<file path="config.mk">
export PLATFORM = asap7
export DESIGN_NAME = udp_tx_socket_arbiter_flat
export DESIGN_NICKNAME = d
export VERILOG_FILES = /design/src/rtl/udp_tx_socket_arbiter_if.sv /design/src/rtl/udp_tx_socket_arbiter.sv /design/src/flat_wrapper.sv
export SDC_FILE = /design/constraint.sdc
export NUM_CORES = 1
export LEC_CHECK = 0
export BUFFER_PORTS_ARGS = -buffer_cell BUFx4_ASAP7_75t_R
export CAP_MARGIN = 30
export CORE_MARGIN = 2
export CORE_UTILIZATION = 30
export CORNER = WC
export DETAILED_ROUTE_END_ITERATION = 8
export PLACE_DENSITY = 0.58
export SETUP_SLACK_MARGIN = 5.0
export SLEW_MARGIN = 30
export SYNTH_ARGS = -nofsm -noshare
export SYNTH_HDL_FRONTEND = slang
export SYNTH_SLANG_ARGS = --single-unit
export TNS_END_PERCENT = 5
</file>
<file path="constraint.sdc">
# times in ps, capacitances in fF
create_clock -name clk -period 1290 [get_ports clk]
set_clock_uncertainty 20 [all_clocks]
set_input_delay 258 -clock clk [delete_from_list [all_inputs] [get_ports clk]]
set_output_delay 258 -clock clk [all_outputs]
set_load 3 [all_outputs]
</file>
<file path="src/rtl/udp_tx_socket_arbiter_if.sv">
// Bundle of the per-requester transmit socket signals and the shared UDP layer-4 side.
// The arbiter connects through the slave modport; the application/UDP side uses master.
interface udp_tx_socket_arbiter_if #(
    parameter int NUM_PORTS = 4
);
    logic [NUM_PORTS-1:0]    req_pending;
    logic [NUM_PORTS-1:0]    grant;
    logic [NUM_PORTS-1:0]    req_start;
    logic [16*NUM_PORTS-1:0] req_src_port;
    logic [16*NUM_PORTS-1:0] req_dst_port;
    logic [32*NUM_PORTS-1:0] req_dst_ip;
    logic [16*NUM_PORTS-1:0] req_payload_len;
    logic [NUM_PORTS-1:0]    req_data_valid;
    logic [3*NUM_PORTS-1:0]  req_bytes_valid;
    logic [32*NUM_PORTS-1:0] req_data;
    logic [NUM_PORTS-1:0]    req_commit;
    logic [NUM_PORTS-1:0]    req_drop;
    logic                    out_ready;
    logic                    out_start;
    logic                    out_data_valid;
    logic                    out_commit;
    logic                    out_drop;
    logic [15:0]             out_src_port;
    logic [15:0]             out_dst_port;
    logic [31:0]             out_dst_ip;
    logic [15:0]             out_payload_len;
    logic [2:0]              out_bytes_valid;
    logic [31:0]             out_data;
    logic [15:0]             timeout_count;
    logic [2:0]              timeout_port;

    modport master (
        output req_pending, req_start, req_src_port, req_dst_port, req_dst_ip,
               req_payload_len, req_data_valid, req_bytes_valid, req_data,
               req_commit, req_drop, out_ready,
        input  grant, out_start, out_data_valid, out_commit, out_drop,
               out_src_port, out_dst_port, out_dst_ip, out_payload_len,
               out_bytes_valid, out_data, timeout_count, timeout_port
    );

    modport slave (
        input  req_pending, req_start, req_src_port, req_dst_port, req_dst_ip,
               req_payload_len, req_data_valid, req_bytes_valid, req_data,
               req_commit, req_drop, out_ready,
        output grant, out_start, out_data_valid, out_commit, out_drop,
               out_src_port, out_dst_port, out_dst_ip, out_payload_len,
               out_bytes_valid, out_data, timeout_count, timeout_port
    );
endinterface

</file>
<file path="src/rtl/udp_tx_socket_arbiter.sv">
// Frame-granular round-robin arbiter sharing one UDP transmit socket between requesters,
// with a per-grant idle watchdog that reclaims the socket and aborts a started frame.
module udp_tx_socket_arbiter #(
    parameter int NUM_PORTS      = 4,
    parameter int TIMEOUT_CYCLES = 1024
) (
    input  logic                    clk,
    input  logic                    rst,
    udp_tx_socket_arbiter_if.slave  bus
);
    localparam int              WD_W    = $clog2(TIMEOUT_CYCLES);
    localparam logic [WD_W-1:0] WD_LAST = WD_W'(TIMEOUT_CYCLES - 1);

    typedef enum logic [1:0] {IDLE, ACTIVE, RELEASE} state_t;

    state_t               r_state;
    logic [NUM_PORTS-1:0] r_grant;
    logic [2:0]           r_sel;
    logic [2:0]           r_rr_last;
    logic [WD_W-1:0]      r_wdog;
    logic                 r_started;
    logic                 r_tmo_drop;
    logic [15:0]          r_timeout_count;
    logic [2:0]           r_timeout_port;

    // Per-port views padded to 8 entries so a 3-bit index always fits.
    logic [7:0]  w_pend, w_start, w_dv, w_commit, w_drop;
    logic [15:0] w_src [8];
    logic [15:0] w_dst [8];
    logic [31:0] w_ip  [8];
    logic [15:0] w_len [8];
    logic [2:0]  w_bv  [8];
    logic [31:0] w_dat [8];

    genvar gi;
    generate
        for (gi = 0; gi < 8; gi++) begin : g_port
            if (gi < NUM_PORTS) begin : g_used
                assign w_pend[gi]   = bus.req_pending[gi];
                assign w_start[gi]  = bus.req_start[gi];
                assign w_dv[gi]     = bus.req_data_valid[gi];
                assign w_commit[gi] = bus.req_commit[gi];
                assign w_drop[gi]   = bus.req_drop[gi];
                assign w_src[gi]    = bus.req_src_port[16*gi +: 16];
                assign w_dst[gi]    = bus.req_dst_port[16*gi +: 16];
                assign w_ip[gi]     = bus.req_dst_ip[32*gi +: 32];
                assign w_len[gi]    = bus.req_payload_len[16*gi +: 16];
                assign w_bv[gi]     = bus.req_bytes_valid[3*gi +: 3];
                assign w_dat[gi]    = bus.req_data[32*gi +: 32];
            end else begin : g_unused
                assign w_pend[gi]   = 1'b0;
                assign w_start[gi]  = 1'b0;
                assign w_dv[gi]     = 1'b0;
                assign w_commit[gi] = 1'b0;
                assign w_drop[gi]   = 1'b0;
                assign w_src[gi]    = '0;
                assign w_dst[gi]    = '0;
                assign w_ip[gi]     = '0;
                assign w_len[gi]    = '0;
                assign w_bv[gi]     = '0;
                assign w_dat[gi]    = '0;
            end
        end
    endgenerate

    // Round-robin pick: first pending port searching upward from rr_last+1, wrapping.
    logic [2:0] w_sel;
    logic       w_found;
    always_comb begin
        w_sel   = r_rr_last;
        w_found = 1'b0;
        for (int k = 1; k <= NUM_PORTS; k++) begin
            if (!w_found && w_pend[(int'(r_rr_last) + k) % NUM_PORTS]) begin
                w_found = 1'b1;
                w_sel   = 3'((int'(r_rr_last) + k) % NUM_PORTS);
            end
        end
    end

    // Granted-port strobes; zero outside ACTIVE so nothing leaks during RELEASE.
    logic w_active, w_g_start, w_g_dv, w_g_commit, w_g_drop, w_g_any;
    always_comb begin
        w_active   = (r_state == ACTIVE);
        w_g_start  = w_active & w_start[r_sel];
        w_g_dv     = w_active & w_dv[r_sel];
        w_g_commit = w_active & w_commit[r_sel];
        w_g_drop   = w_active & w_drop[r_sel];
        w_g_any    = w_g_start | w_g_dv | w_g_commit | w_g_drop;
    end

    always_comb begin
        bus.out_start       = w_g_start;
        bus.out_data_valid  = w_g_dv;
        bus.out_commit      = w_g_commit;
        bus.out_drop        = w_g_drop | r_tmo_drop;
        bus.out_src_port    = '0;
        bus.out_dst_port    = '0;
        bus.out_dst_ip      = '0;
        bus.out_payload_len = '0;
        bus.out_bytes_valid = '0;
        bus.out_data        = '0;
        if (w_active) begin
            bus.out_src_port    = w_src[r_sel];
            bus.out_dst_port    = w_dst[r_sel];
            bus.out_dst_ip      = w_ip[r_sel];
            bus.out_payload_len = w_len[r_sel];
            bus.out_bytes_valid = w_bv[r_sel];
            bus.out_data        = w_dat[r_sel];
        end
    end

    assign bus.grant         = r_grant;
    assign bus.timeout_count = r_timeout_count;
    assign bus.timeout_port  = r_timeout_port;

    always_ff @(posedge clk) begin
        if (rst) begin
            r_state         <= IDLE;
            r_grant         <= '0;
            r_sel           <= '0;
            r_rr_last       <= 3'(NUM_PORTS - 1);
            r_wdog          <= '0;
            r_started       <= 1'b0;
            r_tmo_drop      <= 1'b0;
            r_timeout_count <= '0;
            r_timeout_port  <= '0;
        end else begin
            r_tmo_drop <= 1'b0;
            case (r_state)
                IDLE: begin
                    if (bus.out_ready && w_found) begin
                        r_grant   <= NUM_PORTS'(1) << w_sel;
                        r_sel     <= w_sel;
                        r_rr_last <= w_sel;
                        r_wdog    <= '0;
                        r_started <= 1'b0;
                        r_state   <= ACTIVE;
                    end
                end
                ACTIVE: begin
                    if (w_g_start)
                        r_started <= 1'b1;
                    if (w_g_commit || w_g_drop) begin
                        r_grant <= '0;
                        r_state <= RELEASE;
                    end else if (w_g_any) begin
                        r_wdog <= '0;
                    end else if (r_wdog == WD_LAST) begin
                        // Forced release: abort downstream only if a frame was opened.
                        r_grant        <= '0;
                        r_state        <= RELEASE;
                        r_tmo_drop     <= r_started;
                        r_timeout_port <= r_sel;
                        if (r_timeout_count != 16'hFFFF)
                            r_timeout_count <= r_timeout_count + 16'd1;
                    end else begin
                        r_wdog <= r_wdog + 1'b1;
                    end
                end
                RELEASE: r_state <= IDLE;
                default: r_state <= IDLE;
            endcase
        end
    end
endmodule

</file>
<file path="src/flat_wrapper.sv">
// flat-port wrapper written by rule: the top's interface ports become plain ports
module udp_tx_socket_arbiter_flat 
#(
    parameter int NUM_PORTS      = 4,
    parameter int TIMEOUT_CYCLES = 1024
)
  (clk, rst, bus_req_pending, bus_req_start, bus_req_src_port, bus_req_dst_port, bus_req_dst_ip, bus_req_payload_len, bus_req_data_valid, bus_req_bytes_valid, bus_req_data, bus_req_commit, bus_req_drop, bus_out_ready, bus_grant, bus_out_start, bus_out_data_valid, bus_out_commit, bus_out_drop, bus_out_src_port, bus_out_dst_port, bus_out_dst_ip, bus_out_payload_len, bus_out_bytes_valid, bus_out_data, bus_timeout_count, bus_timeout_port);
  udp_tx_socket_arbiter_if #(.NUM_PORTS(NUM_PORTS)) bus_i ();
  input  logic clk;
  input  logic rst;
  input wire logic [$bits(bus_i.req_pending)-1:0] bus_req_pending;
  input wire logic [$bits(bus_i.req_start)-1:0] bus_req_start;
  input wire logic [$bits(bus_i.req_src_port)-1:0] bus_req_src_port;
  input wire logic [$bits(bus_i.req_dst_port)-1:0] bus_req_dst_port;
  input wire logic [$bits(bus_i.req_dst_ip)-1:0] bus_req_dst_ip;
  input wire logic [$bits(bus_i.req_payload_len)-1:0] bus_req_payload_len;
  input wire logic [$bits(bus_i.req_data_valid)-1:0] bus_req_data_valid;
  input wire logic [$bits(bus_i.req_bytes_valid)-1:0] bus_req_bytes_valid;
  input wire logic [$bits(bus_i.req_data)-1:0] bus_req_data;
  input wire logic [$bits(bus_i.req_commit)-1:0] bus_req_commit;
  input wire logic [$bits(bus_i.req_drop)-1:0] bus_req_drop;
  input wire logic [$bits(bus_i.out_ready)-1:0] bus_out_ready;
  output wire logic [$bits(bus_i.grant)-1:0] bus_grant;
  output wire logic [$bits(bus_i.out_start)-1:0] bus_out_start;
  output wire logic [$bits(bus_i.out_data_valid)-1:0] bus_out_data_valid;
  output wire logic [$bits(bus_i.out_commit)-1:0] bus_out_commit;
  output wire logic [$bits(bus_i.out_drop)-1:0] bus_out_drop;
  output wire logic [$bits(bus_i.out_src_port)-1:0] bus_out_src_port;
  output wire logic [$bits(bus_i.out_dst_port)-1:0] bus_out_dst_port;
  output wire logic [$bits(bus_i.out_dst_ip)-1:0] bus_out_dst_ip;
  output wire logic [$bits(bus_i.out_payload_len)-1:0] bus_out_payload_len;
  output wire logic [$bits(bus_i.out_bytes_valid)-1:0] bus_out_bytes_valid;
  output wire logic [$bits(bus_i.out_data)-1:0] bus_out_data;
  output wire logic [$bits(bus_i.timeout_count)-1:0] bus_timeout_count;
  output wire logic [$bits(bus_i.timeout_port)-1:0] bus_timeout_port;
  assign bus_i.req_pending = bus_req_pending;
  assign bus_i.req_start = bus_req_start;
  assign bus_i.req_src_port = bus_req_src_port;
  assign bus_i.req_dst_port = bus_req_dst_port;
  assign bus_i.req_dst_ip = bus_req_dst_ip;
  assign bus_i.req_payload_len = bus_req_payload_len;
  assign bus_i.req_data_valid = bus_req_data_valid;
  assign bus_i.req_bytes_valid = bus_req_bytes_valid;
  assign bus_i.req_data = bus_req_data;
  assign bus_i.req_commit = bus_req_commit;
  assign bus_i.req_drop = bus_req_drop;
  assign bus_i.out_ready = bus_out_ready;
  assign bus_grant = bus_i.grant;
  assign bus_out_start = bus_i.out_start;
  assign bus_out_data_valid = bus_i.out_data_valid;
  assign bus_out_commit = bus_i.out_commit;
  assign bus_out_drop = bus_i.out_drop;
  assign bus_out_src_port = bus_i.out_src_port;
  assign bus_out_dst_port = bus_i.out_dst_port;
  assign bus_out_dst_ip = bus_i.out_dst_ip;
  assign bus_out_payload_len = bus_i.out_payload_len;
  assign bus_out_bytes_valid = bus_i.out_bytes_valid;
  assign bus_out_data = bus_i.out_data;
  assign bus_timeout_count = bus_i.timeout_count;
  assign bus_timeout_port = bus_i.timeout_port;
  udp_tx_socket_arbiter #(.NUM_PORTS(NUM_PORTS), .TIMEOUT_CYCLES(TIMEOUT_CYCLES)) u_core (.clk(clk), .rst(rst), .bus(bus_i));
endmodule
</file>
<file path="asap7_excerpts/config.mk">
# Some lines of asap7/config.mk
# The design's config.mk overrides what is set with ?=.
export DONT_USE_CELLS          = *x1p*_ASAP7* *xp*_ASAP7*
export DONT_USE_CELLS          += SDF* ICG*
export MIN_ROUTING_LAYER       ?= M2
export MIN_CLK_ROUTING_LAYER   ?= M4
export MAX_ROUTING_LAYER       ?= M7
</file>
<file path="asap7_excerpts/tech.lef">
# Some lines of asap7/lef/asap7_tech_1x_201209.lef
LAYER M1
  TYPE ROUTING ;
  DIRECTION VERTICAL ;
  PITCH 0.036 ;
  WIDTH 0.018 ;
END M1
LAYER M2
  TYPE ROUTING ;
  DIRECTION HORIZONTAL ;
  WIDTH 0.018 ;
  PITCH 0.045 0.036 ;
END M2
LAYER M3
  TYPE ROUTING ;
  DIRECTION VERTICAL ;
  PITCH 0.036 ;
  WIDTH 0.018 ;
END M3
LAYER M4
  TYPE ROUTING ;
  DIRECTION HORIZONTAL ;
  PITCH 0.048 ;
  WIDTH 0.024 ;
END M4
LAYER M5
  TYPE ROUTING ;
  DIRECTION VERTICAL ;
  PITCH 0.048 ;
  WIDTH 0.024 ;
END M5
LAYER M6
  TYPE ROUTING ;
  DIRECTION HORIZONTAL ;
  PITCH 0.064 ;
  WIDTH 0.032 ;
END M6
LAYER M7
  TYPE ROUTING ;
  DIRECTION VERTICAL ;
  PITCH 0.064 ;
  WIDTH 0.032 ;
  TYPE ROUTING ;
  DIRECTION VERTICAL ;
END M7
# Some lines of asap7/lef/asap7sc7p5t_28_R_1x_220121a.lef
SITE asap7sc7p5t
  CLASS CORE ;
  SIZE 0.054 BY 0.270 ;
END asap7sc7p5t
</file>
<file path="asap7_excerpts/setRC.tcl">
# Some lines of asap7/setRC.tcl
# kohm/um and fF/um, for estimates until the routed wires are extracted.
set_layer_rc -layer M2 -resistance 4.62311E-02 -capacitance 1.84542E-01
set_layer_rc -layer M3 -resistance 3.63251E-02 -capacitance 1.53955E-01
set_layer_rc -layer M4 -resistance 2.03083E-02 -capacitance 1.89434E-01
set_layer_rc -layer M5 -resistance 1.93005E-02 -capacitance 1.71593E-01
set_layer_rc -layer M6 -resistance 1.18619E-02 -capacitance 1.76146E-01
set_layer_rc -layer M7 -resistance 1.25311E-02 -capacitance 1.47030E-01
set_wire_rc -signal -resistance 3.23151E-02 -capacitance 1.73323E-01
set_wire_rc -clock -resistance 5.13971E-02 -capacitance 1.44549E-01
</file>
<file path="asap7_excerpts/cells.lib">
/* An excerpt, not the whole library; the values are those that the flow read. Cells: for some kinds
   of gate, the type with the most instances after synthesis. It also covers part of the worst setup
   path after layout. Delay tables are given for some arcs of that path, cut to the rows and columns
   near its slews and loads. Where several tables fit an arc's edges, the slowest sets its delay;
   tables that set no delay on this path are left out. The other tables are samples, cut to their
   first index points. Units and nominal conditions, the same in each file, are given once. Other
   cells, attributes and tables are omitted. */
/* asap7/lib/NLDM/asap7sc7p5t_AO_RVT_SS_nldm_211120.lib.gz */
library (asap7sc7p5t_AO_RVT_SS_nldm_211120) {
  delay_model : table_lookup;
  capacitive_load_unit (1,ff);
  leakage_power_unit : "1pW";
  time_unit : "1ps";
  voltage_unit : "1V";
  nom_temperature : 100;
  nom_voltage : 0.63;
  operating_conditions (PVT_0P63V_100C) {
    process : 1;
    temperature : 100;
    voltage : 0.63;
  }
  lu_table_template (delay_template_7x7_x1) {
    variable_1 : input_net_transition;
    variable_2 : total_output_net_capacitance;
  }
  cell (AO21x1_ASAP7_75t_R) {
    area : 0.08748;
    leakage_power () {
      value : 1595.57;
    }
    pin (Y) {
      direction : output;
      function : "(A1 * A2) + (B)";
      timing () {
        related_pin : "A1";
        timing_sense : positive_unate;
        timing_type : combinational;
        cell_fall (delay_template_7x7_x1) {
          index_1 ("40, 80, 160");
          index_2 ("0.72, 1.44");
          values ( \
            "39.9389, 44.5827", \
            "48.8057, 53.6596", \
            "60.6474, 65.8104" \
          );
        }
      }
    }
    pin (A1) {
      direction : input;
      capacitance : 0.514506;
    }
    pin (A2) {
      direction : input;
      capacitance : 0.528252;
    }
    pin (B) {
      direction : input;
      capacitance : 0.529141;
    }
  }
}
/* asap7/lib/NLDM/asap7sc7p5t_INVBUF_RVT_SS_nldm_220122.lib.gz */
library (asap7sc7p5t_INVBUF_RVT_SS_nldm_211120) {
  lu_table_template (delay_template_7x7_x1) {
    variable_1 : input_net_transition;
    variable_2 : total_output_net_capacitance;
  }
  cell (BUFx2_ASAP7_75t_R) {
    area : 0.0729;
    leakage_power () {
      value : 1885.9;
    }
    pin (Y) {
      direction : output;
      function : "A";
    }
    pin (A) {
      direction : input;
      capacitance : 0.5065;
    }
  }
  cell (BUFx4_ASAP7_75t_R) {
    area : 0.10206;
    pin (Y) {
      direction : output;
      function : "A";
      timing () {
        related_pin : "A";
        timing_sense : positive_unate;
        timing_type : combinational;
        cell_fall (delay_template_7x7_x1) {
          index_1 ("20, 40, 80");
          index_2 ("2.88, 5.76");
          values ( \
            "44.8485, 50.4083", \
            "52.3152, 57.8161", \
            "66.2139, 71.813" \
          );
        }
      }
    }
    pin (A) {
      direction : input;
      capacitance : 0.511385;
    }
  }
  cell (INVx6_ASAP7_75t_R) {
    area : 0.11664;
    pin (Y) {
      direction : output;
      function : "!A";
      timing () {
        related_pin : "A";
        timing_sense : negative_unate;
        timing_type : combinational;
        cell_fall (delay_template_7x7_x1) {
          index_1 ("160, 320");
          index_2 ("23.04, 46.08, 92.16, 184.32");
          values ( \
            "68.8849, 97.3217, 139.126, 213.389", \
            "94.6643, 134.007, 192.092, 275.606" \
          );
        }
      }
    }
    pin (A) {
      direction : input;
      capacitance : 3.23191;
    }
  }
}
/* asap7/lib/NLDM/asap7sc7p5t_OA_RVT_SS_nldm_211120.lib.gz */
library (asap7sc7p5t_OA_RVT_SS_nldm_211120) {
  lu_table_template (delay_template_7x7_x1) {
    variable_1 : input_net_transition;
    variable_2 : total_output_net_capacitance;
  }
  cell (OA211x2_ASAP7_75t_R) {
    area : 0.11664;
    leakage_power () {
      value : 2244.72;
    }
    pin (Y) {
      direction : output;
      function : "(A1 * B * C) + (A2 * B * C)";
      timing () {
        related_pin : "B";
        timing_sense : positive_unate;
        timing_type : combinational;
        when : "(A1 * A2 * C)";
        cell_fall (delay_template_7x7_x1) {
          index_1 ("10, 20, 40");
          index_2 ("1.44, 2.88");
          values ( \
            "54.3689, 60.5942", \
            "57.5715, 63.7942", \
            "64.5959, 70.8144" \
          );
        }
      }
    }
    pin (A1) {
      direction : input;
      capacitance : 0.452518;
    }
    pin (A2) {
      direction : input;
      capacitance : 0.481403;
    }
    pin (B) {
      direction : input;
      capacitance : 0.364942;
    }
    pin (C) {
      direction : input;
      capacitance : 0.375156;
    }
  }
}
/* asap7/lib/NLDM/asap7sc7p5t_SEQ_RVT_SS_nldm_220123.lib */
library (asap7sc7p5t_SEQ_RVT_SS_nldm_220123) {
  lu_table_template (delay_template_7x7) {
    variable_1 : input_net_transition;
    variable_2 : total_output_net_capacitance;
  }
  cell (DFFHQNx3_ASAP7_75t_R) {
    area : 0.32076;
    pin (QN) {
      direction : output;
      function : "IQN";
      timing () {
        related_pin : "CLK";
        timing_sense : non_unate;
        timing_type : rising_edge;
        cell_rise (delay_template_7x7) {
          index_1 ("20, 40");
          index_2 ("23.04, 46.08");
          values ( \
            "158.621, 210.676", \
            "165.425, 217.479" \
          );
        }
      }
    }
    pin (CLK) {
      direction : input;
      capacitance : 0.447474;
    }
    pin (D) {
      direction : input;
      capacitance : 0.52504;
    }
    ff (IQN,IQNN) {
      clocked_on : "CLK";
      next_state : "!D";
    }
  }
}
/* asap7/lib/NLDM/asap7sc7p5t_SIMPLE_RVT_SS_nldm_211120.lib.gz */
library (asap7sc7p5t_SIMPLE_RVT_SS_nldm_211120) {
  lu_table_template (delay_template_7x7_x1) {
    variable_1 : input_net_transition;
    variable_2 : total_output_net_capacitance;
  }
  power_lut_template (power_template_7x7_x1) {
    variable_1 : input_transition_time;
    variable_2 : total_output_net_capacitance;
  }
  cell (AND2x2_ASAP7_75t_R) {
    area : 0.08748;
    leakage_power () {
      value : 2258.46;
    }
    pin (Y) {
      direction : output;
      function : "(A * B)";
      internal_power () {
        related_pin : "B";
        rise_power (power_template_7x7_x1) {
          index_1 ("5, 10");
          index_2 ("1.44, 2.88");
          values ( \
            "0.138848, 0.144898", \
            "0.13715, 0.142799" \
          );
        }
      }
    }
    pin (A) {
      direction : input;
      capacitance : 0.447496;
    }
    pin (B) {
      direction : input;
      capacitance : 0.490388;
    }
  }
  cell (OR2x2_ASAP7_75t_R) {
    area : 0.08748;
    pin (Y) {
      direction : output;
      function : "(A) + (B)";
      timing () {
        related_pin : "B";
        timing_sense : positive_unate;
        timing_type : combinational;
        cell_fall (delay_template_7x7_x1) {
          index_1 ("10, 20");
          index_2 ("1.44, 2.88");
          values ( \
            "35.9717, 41.1937", \
            "38.7949, 44.0292" \
          );
        }
      }
    }
    pin (A) {
      direction : input;
      capacitance : 0.473034;
    }
    pin (B) {
      direction : input;
      capacitance : 0.486821;
    }
  }
}
</file>
# ---- Cells and area after synthesis, for the excerpt's cell types
# lib_cell n total_area_um2
set synth_cells_by_type {}
lappend synth_cells_by_type {AND2x2 255 22.307}
lappend synth_cells_by_type {AO21x1 252 22.045}
lappend synth_cells_by_type {BUFx2 217 15.819}
lappend synth_cells_by_type {OA211x2 123 14.347}
lappend synth_cells_by_type {OR2x2 121 10.585}
lappend synth_cells_by_type {{other types (25)} 222 29.073}
lappend synth_cells_by_type {{all cells} 1190 114.176}

# ---- Cell delays on the worst setup path of the routed design
# Loads are pin plus wire capacitance. Wire resistance can move a delay away from a plain table lookup.
dict set report layout_launch {
  path_type {register to output}
  launch_clk_at_ps 84.0
}
# lib_cell arc edge_in_out input_wire_delay_ps input_slew_ps load_cap_fF arc_delay_ps
set layout_arcs {}
lappend layout_arcs {DFFHQNx3 {CLK -> QN} {rise -> rise} 0.0 38.6 31.31 177.6}
lappend layout_arcs {INVx6 {A -> Y} {rise -> fall} 0.8 188.9 59.39 109.8}
lappend layout_arcs {BUFx6f {A -> Y} {fall -> fall} 6.7 155.5 19.45 72.0}
lappend layout_arcs {BUFx16f {A -> Y} {fall -> fall} 3.1 51.8 27.15 47.4}
lappend layout_arcs {BUFx16f {A -> Y} {fall -> fall} 12.0 49.9 35.64 49.6}
lappend layout_arcs {AO21x1 {A1 -> Y} {fall -> fall} 14.7 59.9 0.58 43.4}
lappend layout_arcs {OR2x2 {B -> Y} {fall -> fall} 0.0 14.9 1.03 35.8}
lappend layout_arcs {OA211x2 {B -> Y} {fall -> fall} 0.1 15.4 0.76 53.2}
lappend layout_arcs {BUFx4 {A -> Y} {fall -> fall} 0.1 21.0 3.44 46.1}
dict set report layout_capture {
  arrival_time_ps 757.0
  required_ps 1012.0
  setup_slack_ps 255.0
}

==> results.json <==
{
  "outcome": "finished, final reports clean",
  "yosys_warnings": 1,
  "reg2regPathDepth": 10,
  "setup_viol": 0,
  "via_per_inst": 6.90,
  "design_area_um2": 171,
  "crit_path_start": "u_core.r_sel[1]",
  "cts_buffer_depth": 2,
  "die_y_um": 23.5,
  "antenna_left": 0,
  "peakVddDrop_v": 0.000708,
  "regArea_um2": 12.3,
  "cts-root-buf": "BUFx4",
  "cp.required_ps": 1012,
  "drt_iter0_drc": 313,
  "first_global_vias": 11325,
  "grt_pass1_wl_mm": 7.90,
  "fin_crit_sh": 0.802,
  "worstSetupPathType": "register to output pin",
  "period_needed_ps": 1035,
  "multiInputGateArea_um2": 83.0,
  "finalMaxSlewViolations": 0,
  "grtUsageTotal": 0.119,
  "pwr_density_cell_nw_per_um2": 1150,
  "wirelength_mm": 5.74,
  "synthArstFlopShare": 0,
  "cts_setup_buffers": 0,
  "rsz0062_at_grt": "false",
  "synth.avg_cell_area_um2": 0.0959,
  "clk_pin_slew_ps": 39,
  "die_area_um2": 553,
  "post-dp-hpwl_mm": 4.87,
  "rows": 71,
  "syn2layout_area_growth_pct": 50.1,
  "htree_levels": 2,
  "clock_sinks": 42,
  "post_dp_cell_area_um2": 168,
  "finalSetupTns_ps": 0,
  "initial_core_util": 0.306,
  "via_count": 12150,
  "firstDrtPassIters": 4,
  "critPathLaunchType": "register",
  "end_kind": "output pin",
  "cts_resized": 0,
  "relSlewSlack": 0.390,
  "synth.distinct_cells": 30,
  "clkLatencyLatePin_ps": 84,
  "synth_common_cells": "255 x AND2x2, 252 x AO21x1, 217 x BUFx2",
  "final_layout_size_suffix_gt1_frac": 0.728,
  "reg2reg_to": "u_core.r_wdog[8]",
  "cp_max_fo": 82,
  "coreArea_um2": 373,
  "endpoint": "bus_out_dst_ip[2]",
  "antenna_cells": 0,
  "pin_count": 625,
  "yosysMostFrequentCell": "AND2x2",
  "avgRoutedWirePerCell_um": 3.26,
  "die_w_um": 23.5,
  "yosysTopAreaCell": "AND2x2",
  "placedCellCount": 1748,
  "ctsHoldBuffers": 0,
  "synth-main-ff-cell": "DFFHQNx1",
  "r2r_slack_ps": 470,
  "finalNonFillerCells": 1762,
  "p_leak_uw": 2.71,
  "ys_seq_area_frac": 0.107,
  "syn_inst": 1190,
  "overflow": 0,
  "r2r-start": "u_core.r_sel[1]",
  "routabilityCongestion": 0.637,
  "clock.fmax_mhz": 966,
  "final_nets": 2102,
  "n_fill_cell": 2037,
  "hold_viol": 0,
  "drcViolationCount": 0,
  "drv_cap": 0,
  "cts_buffers": 5,
  "tightest_slew_ps": 195,
  "tritoncts": "done",
  "arrival_ps": 757,
  "hold_class": "register to register",
  "synthTopCellsByArea": "AND2x2 20%, AO21x1 19%, BUFx2 14%",
  "synth_top_area_frac": 0.195,
  "ys_seq_elements": 42,
  "grt_max_degree": 120,
  "synthesis.area_um2": 114,
  "syn_nets": 1673,
  "portBuffers": 624
}
==> per-stage QoR <==
| stage | total power (uW) | hold WS (ps) | setup slack (ps) | utilization |
|---|---|---|---|---|
| 3_3_place_gp | 168 | 68.4 | 369 | 0.446 |
| 4_1_cts | 195 | 69.7 | 292 | 0.455 |
| 3_5_place_dp | 170 | 69.0 | 393 | 0.451 |
| 6_report | 196 | 69.4 | 255 | 0.460 |
| 5_1_grt | 204 | 74.3 | 232 | 0.460 |
| 2_1_floorplan | 124 | 66.0 | 577 | - |
==> area by class of cell <==
| type | instances | area share |
|---|---|---|
| multi-input combinational | 874 | 0.484 |
| timing repair buffer | 647 | 0.399 |
| sequential | 42 | 0.0718 |
| tap | 142 | 0.0242 |
| inverter | 49 | 0.0132 |
| clock buffer | 8 | 0.00740 |
==> power breakdown <==
part / internal (uW) / leakage (uW) / switching, uW
Sequential: 31.4 / 0.110 / 1.70
Combinational: 85.1 / 2.58 / 49.8
Clock: 15.2 / 0.0243 / 10.4
==> critical path, cell delays in order (launching register included) <==
cell and delay [ps]:
DFFHQNx3 178, INVx6 110, BUFx6f 72, BUFx16f 47
BUFx16f 50, AO21x1 43, OR2x2 36, OA211x2 53
BUFx4 46
==> layout by cell type, fill, tap and decap left out <==
cell and instances:
BUFx12f 3, BUFx6f 5, OAI21x1 9, XNOR2x2 5, OR5x1 2, AO22x1 3
OR3x1 20, AO21x1 252, OA21x2 6, AND3x1 19, NAND2x1 12, INVx4 1
DFFHQNx1 40, BUFx3 2, AND5x1 5, BUFx24 1, AOI211x1 1, AO32x1 7
OAI22x1 1, AO221x1 1, OR4x2 2, OR2x2 121, INVx6 1, DFFHQNx3 2
INVx1 47, BUFx2 2, BUFx10 5, OR4x1 5, AND4x1 1, BUFx5 1
BUFx4f 1, AOI21x1 6, BUFx4 629, NOR2x1 10, AND2x2 255, AO211x2 8
OA211x2 123, BUFx16f 6
==> logic make-up (layout without fill, tap and decap cells) <==
| kind of cell | Yosys count | in the layout | synth area share |
|---|---|---|---|
| flip-flops | 42 | 42 | 0.107 |
| AO/OA/AOI/OAI | 417 | 417 | 0.370 |
| XOR/XNOR | 5 | 5 | 0.00702 |
| buffers and inverters | 274 | 704 | 0.166 |
| AND/OR/NAND/NOR | 452 | 452 | 0.349 |
==> flip-flops by register name, indices dropped and copies added (netlist names) <==
name,cells
u_core.bus.grant,4
u_core.r_rr_last,3
u_core.r_state,2
u_core.r_started,1
u_core.r_wdog,10
u_core.bus.timeout_port,3
u_core.bus.timeout_count,16
u_core.r_tmo_drop,1
u_core.r_sel,2
==> metal layers <==
metal  global-route usage  vias to the layer above  wire length (um)  share of wire
M4                  0.124                      306              1180           0.21
M5                 0.0837                        2               691           0.12
M7                      0                        -                 0              0
M1                      -                     4798                 -              -
M3                  0.190                     1010              2130           0.37
M6                0.00164                        4                 8         0.0014
M2                  0.200                     6030              1730           0.30
==> worst min path at each step <==
stage | start | endpoint | cells past startpoint
floorplan | u_core.r_started | u_core.r_tmo_drop | 2
detailed placement | u_core.r_started | u_core.r_tmo_drop | 2
finish | u_core.r_started | u_core.r_tmo_drop | 2
CTS | u_core.r_started | u_core.r_tmo_drop | 2
global placement | u_core.r_started | u_core.r_tmo_drop | 2
global route | u_core.r_started | u_core.r_tmo_drop | 2
Power figures use the tool's default switching activity.
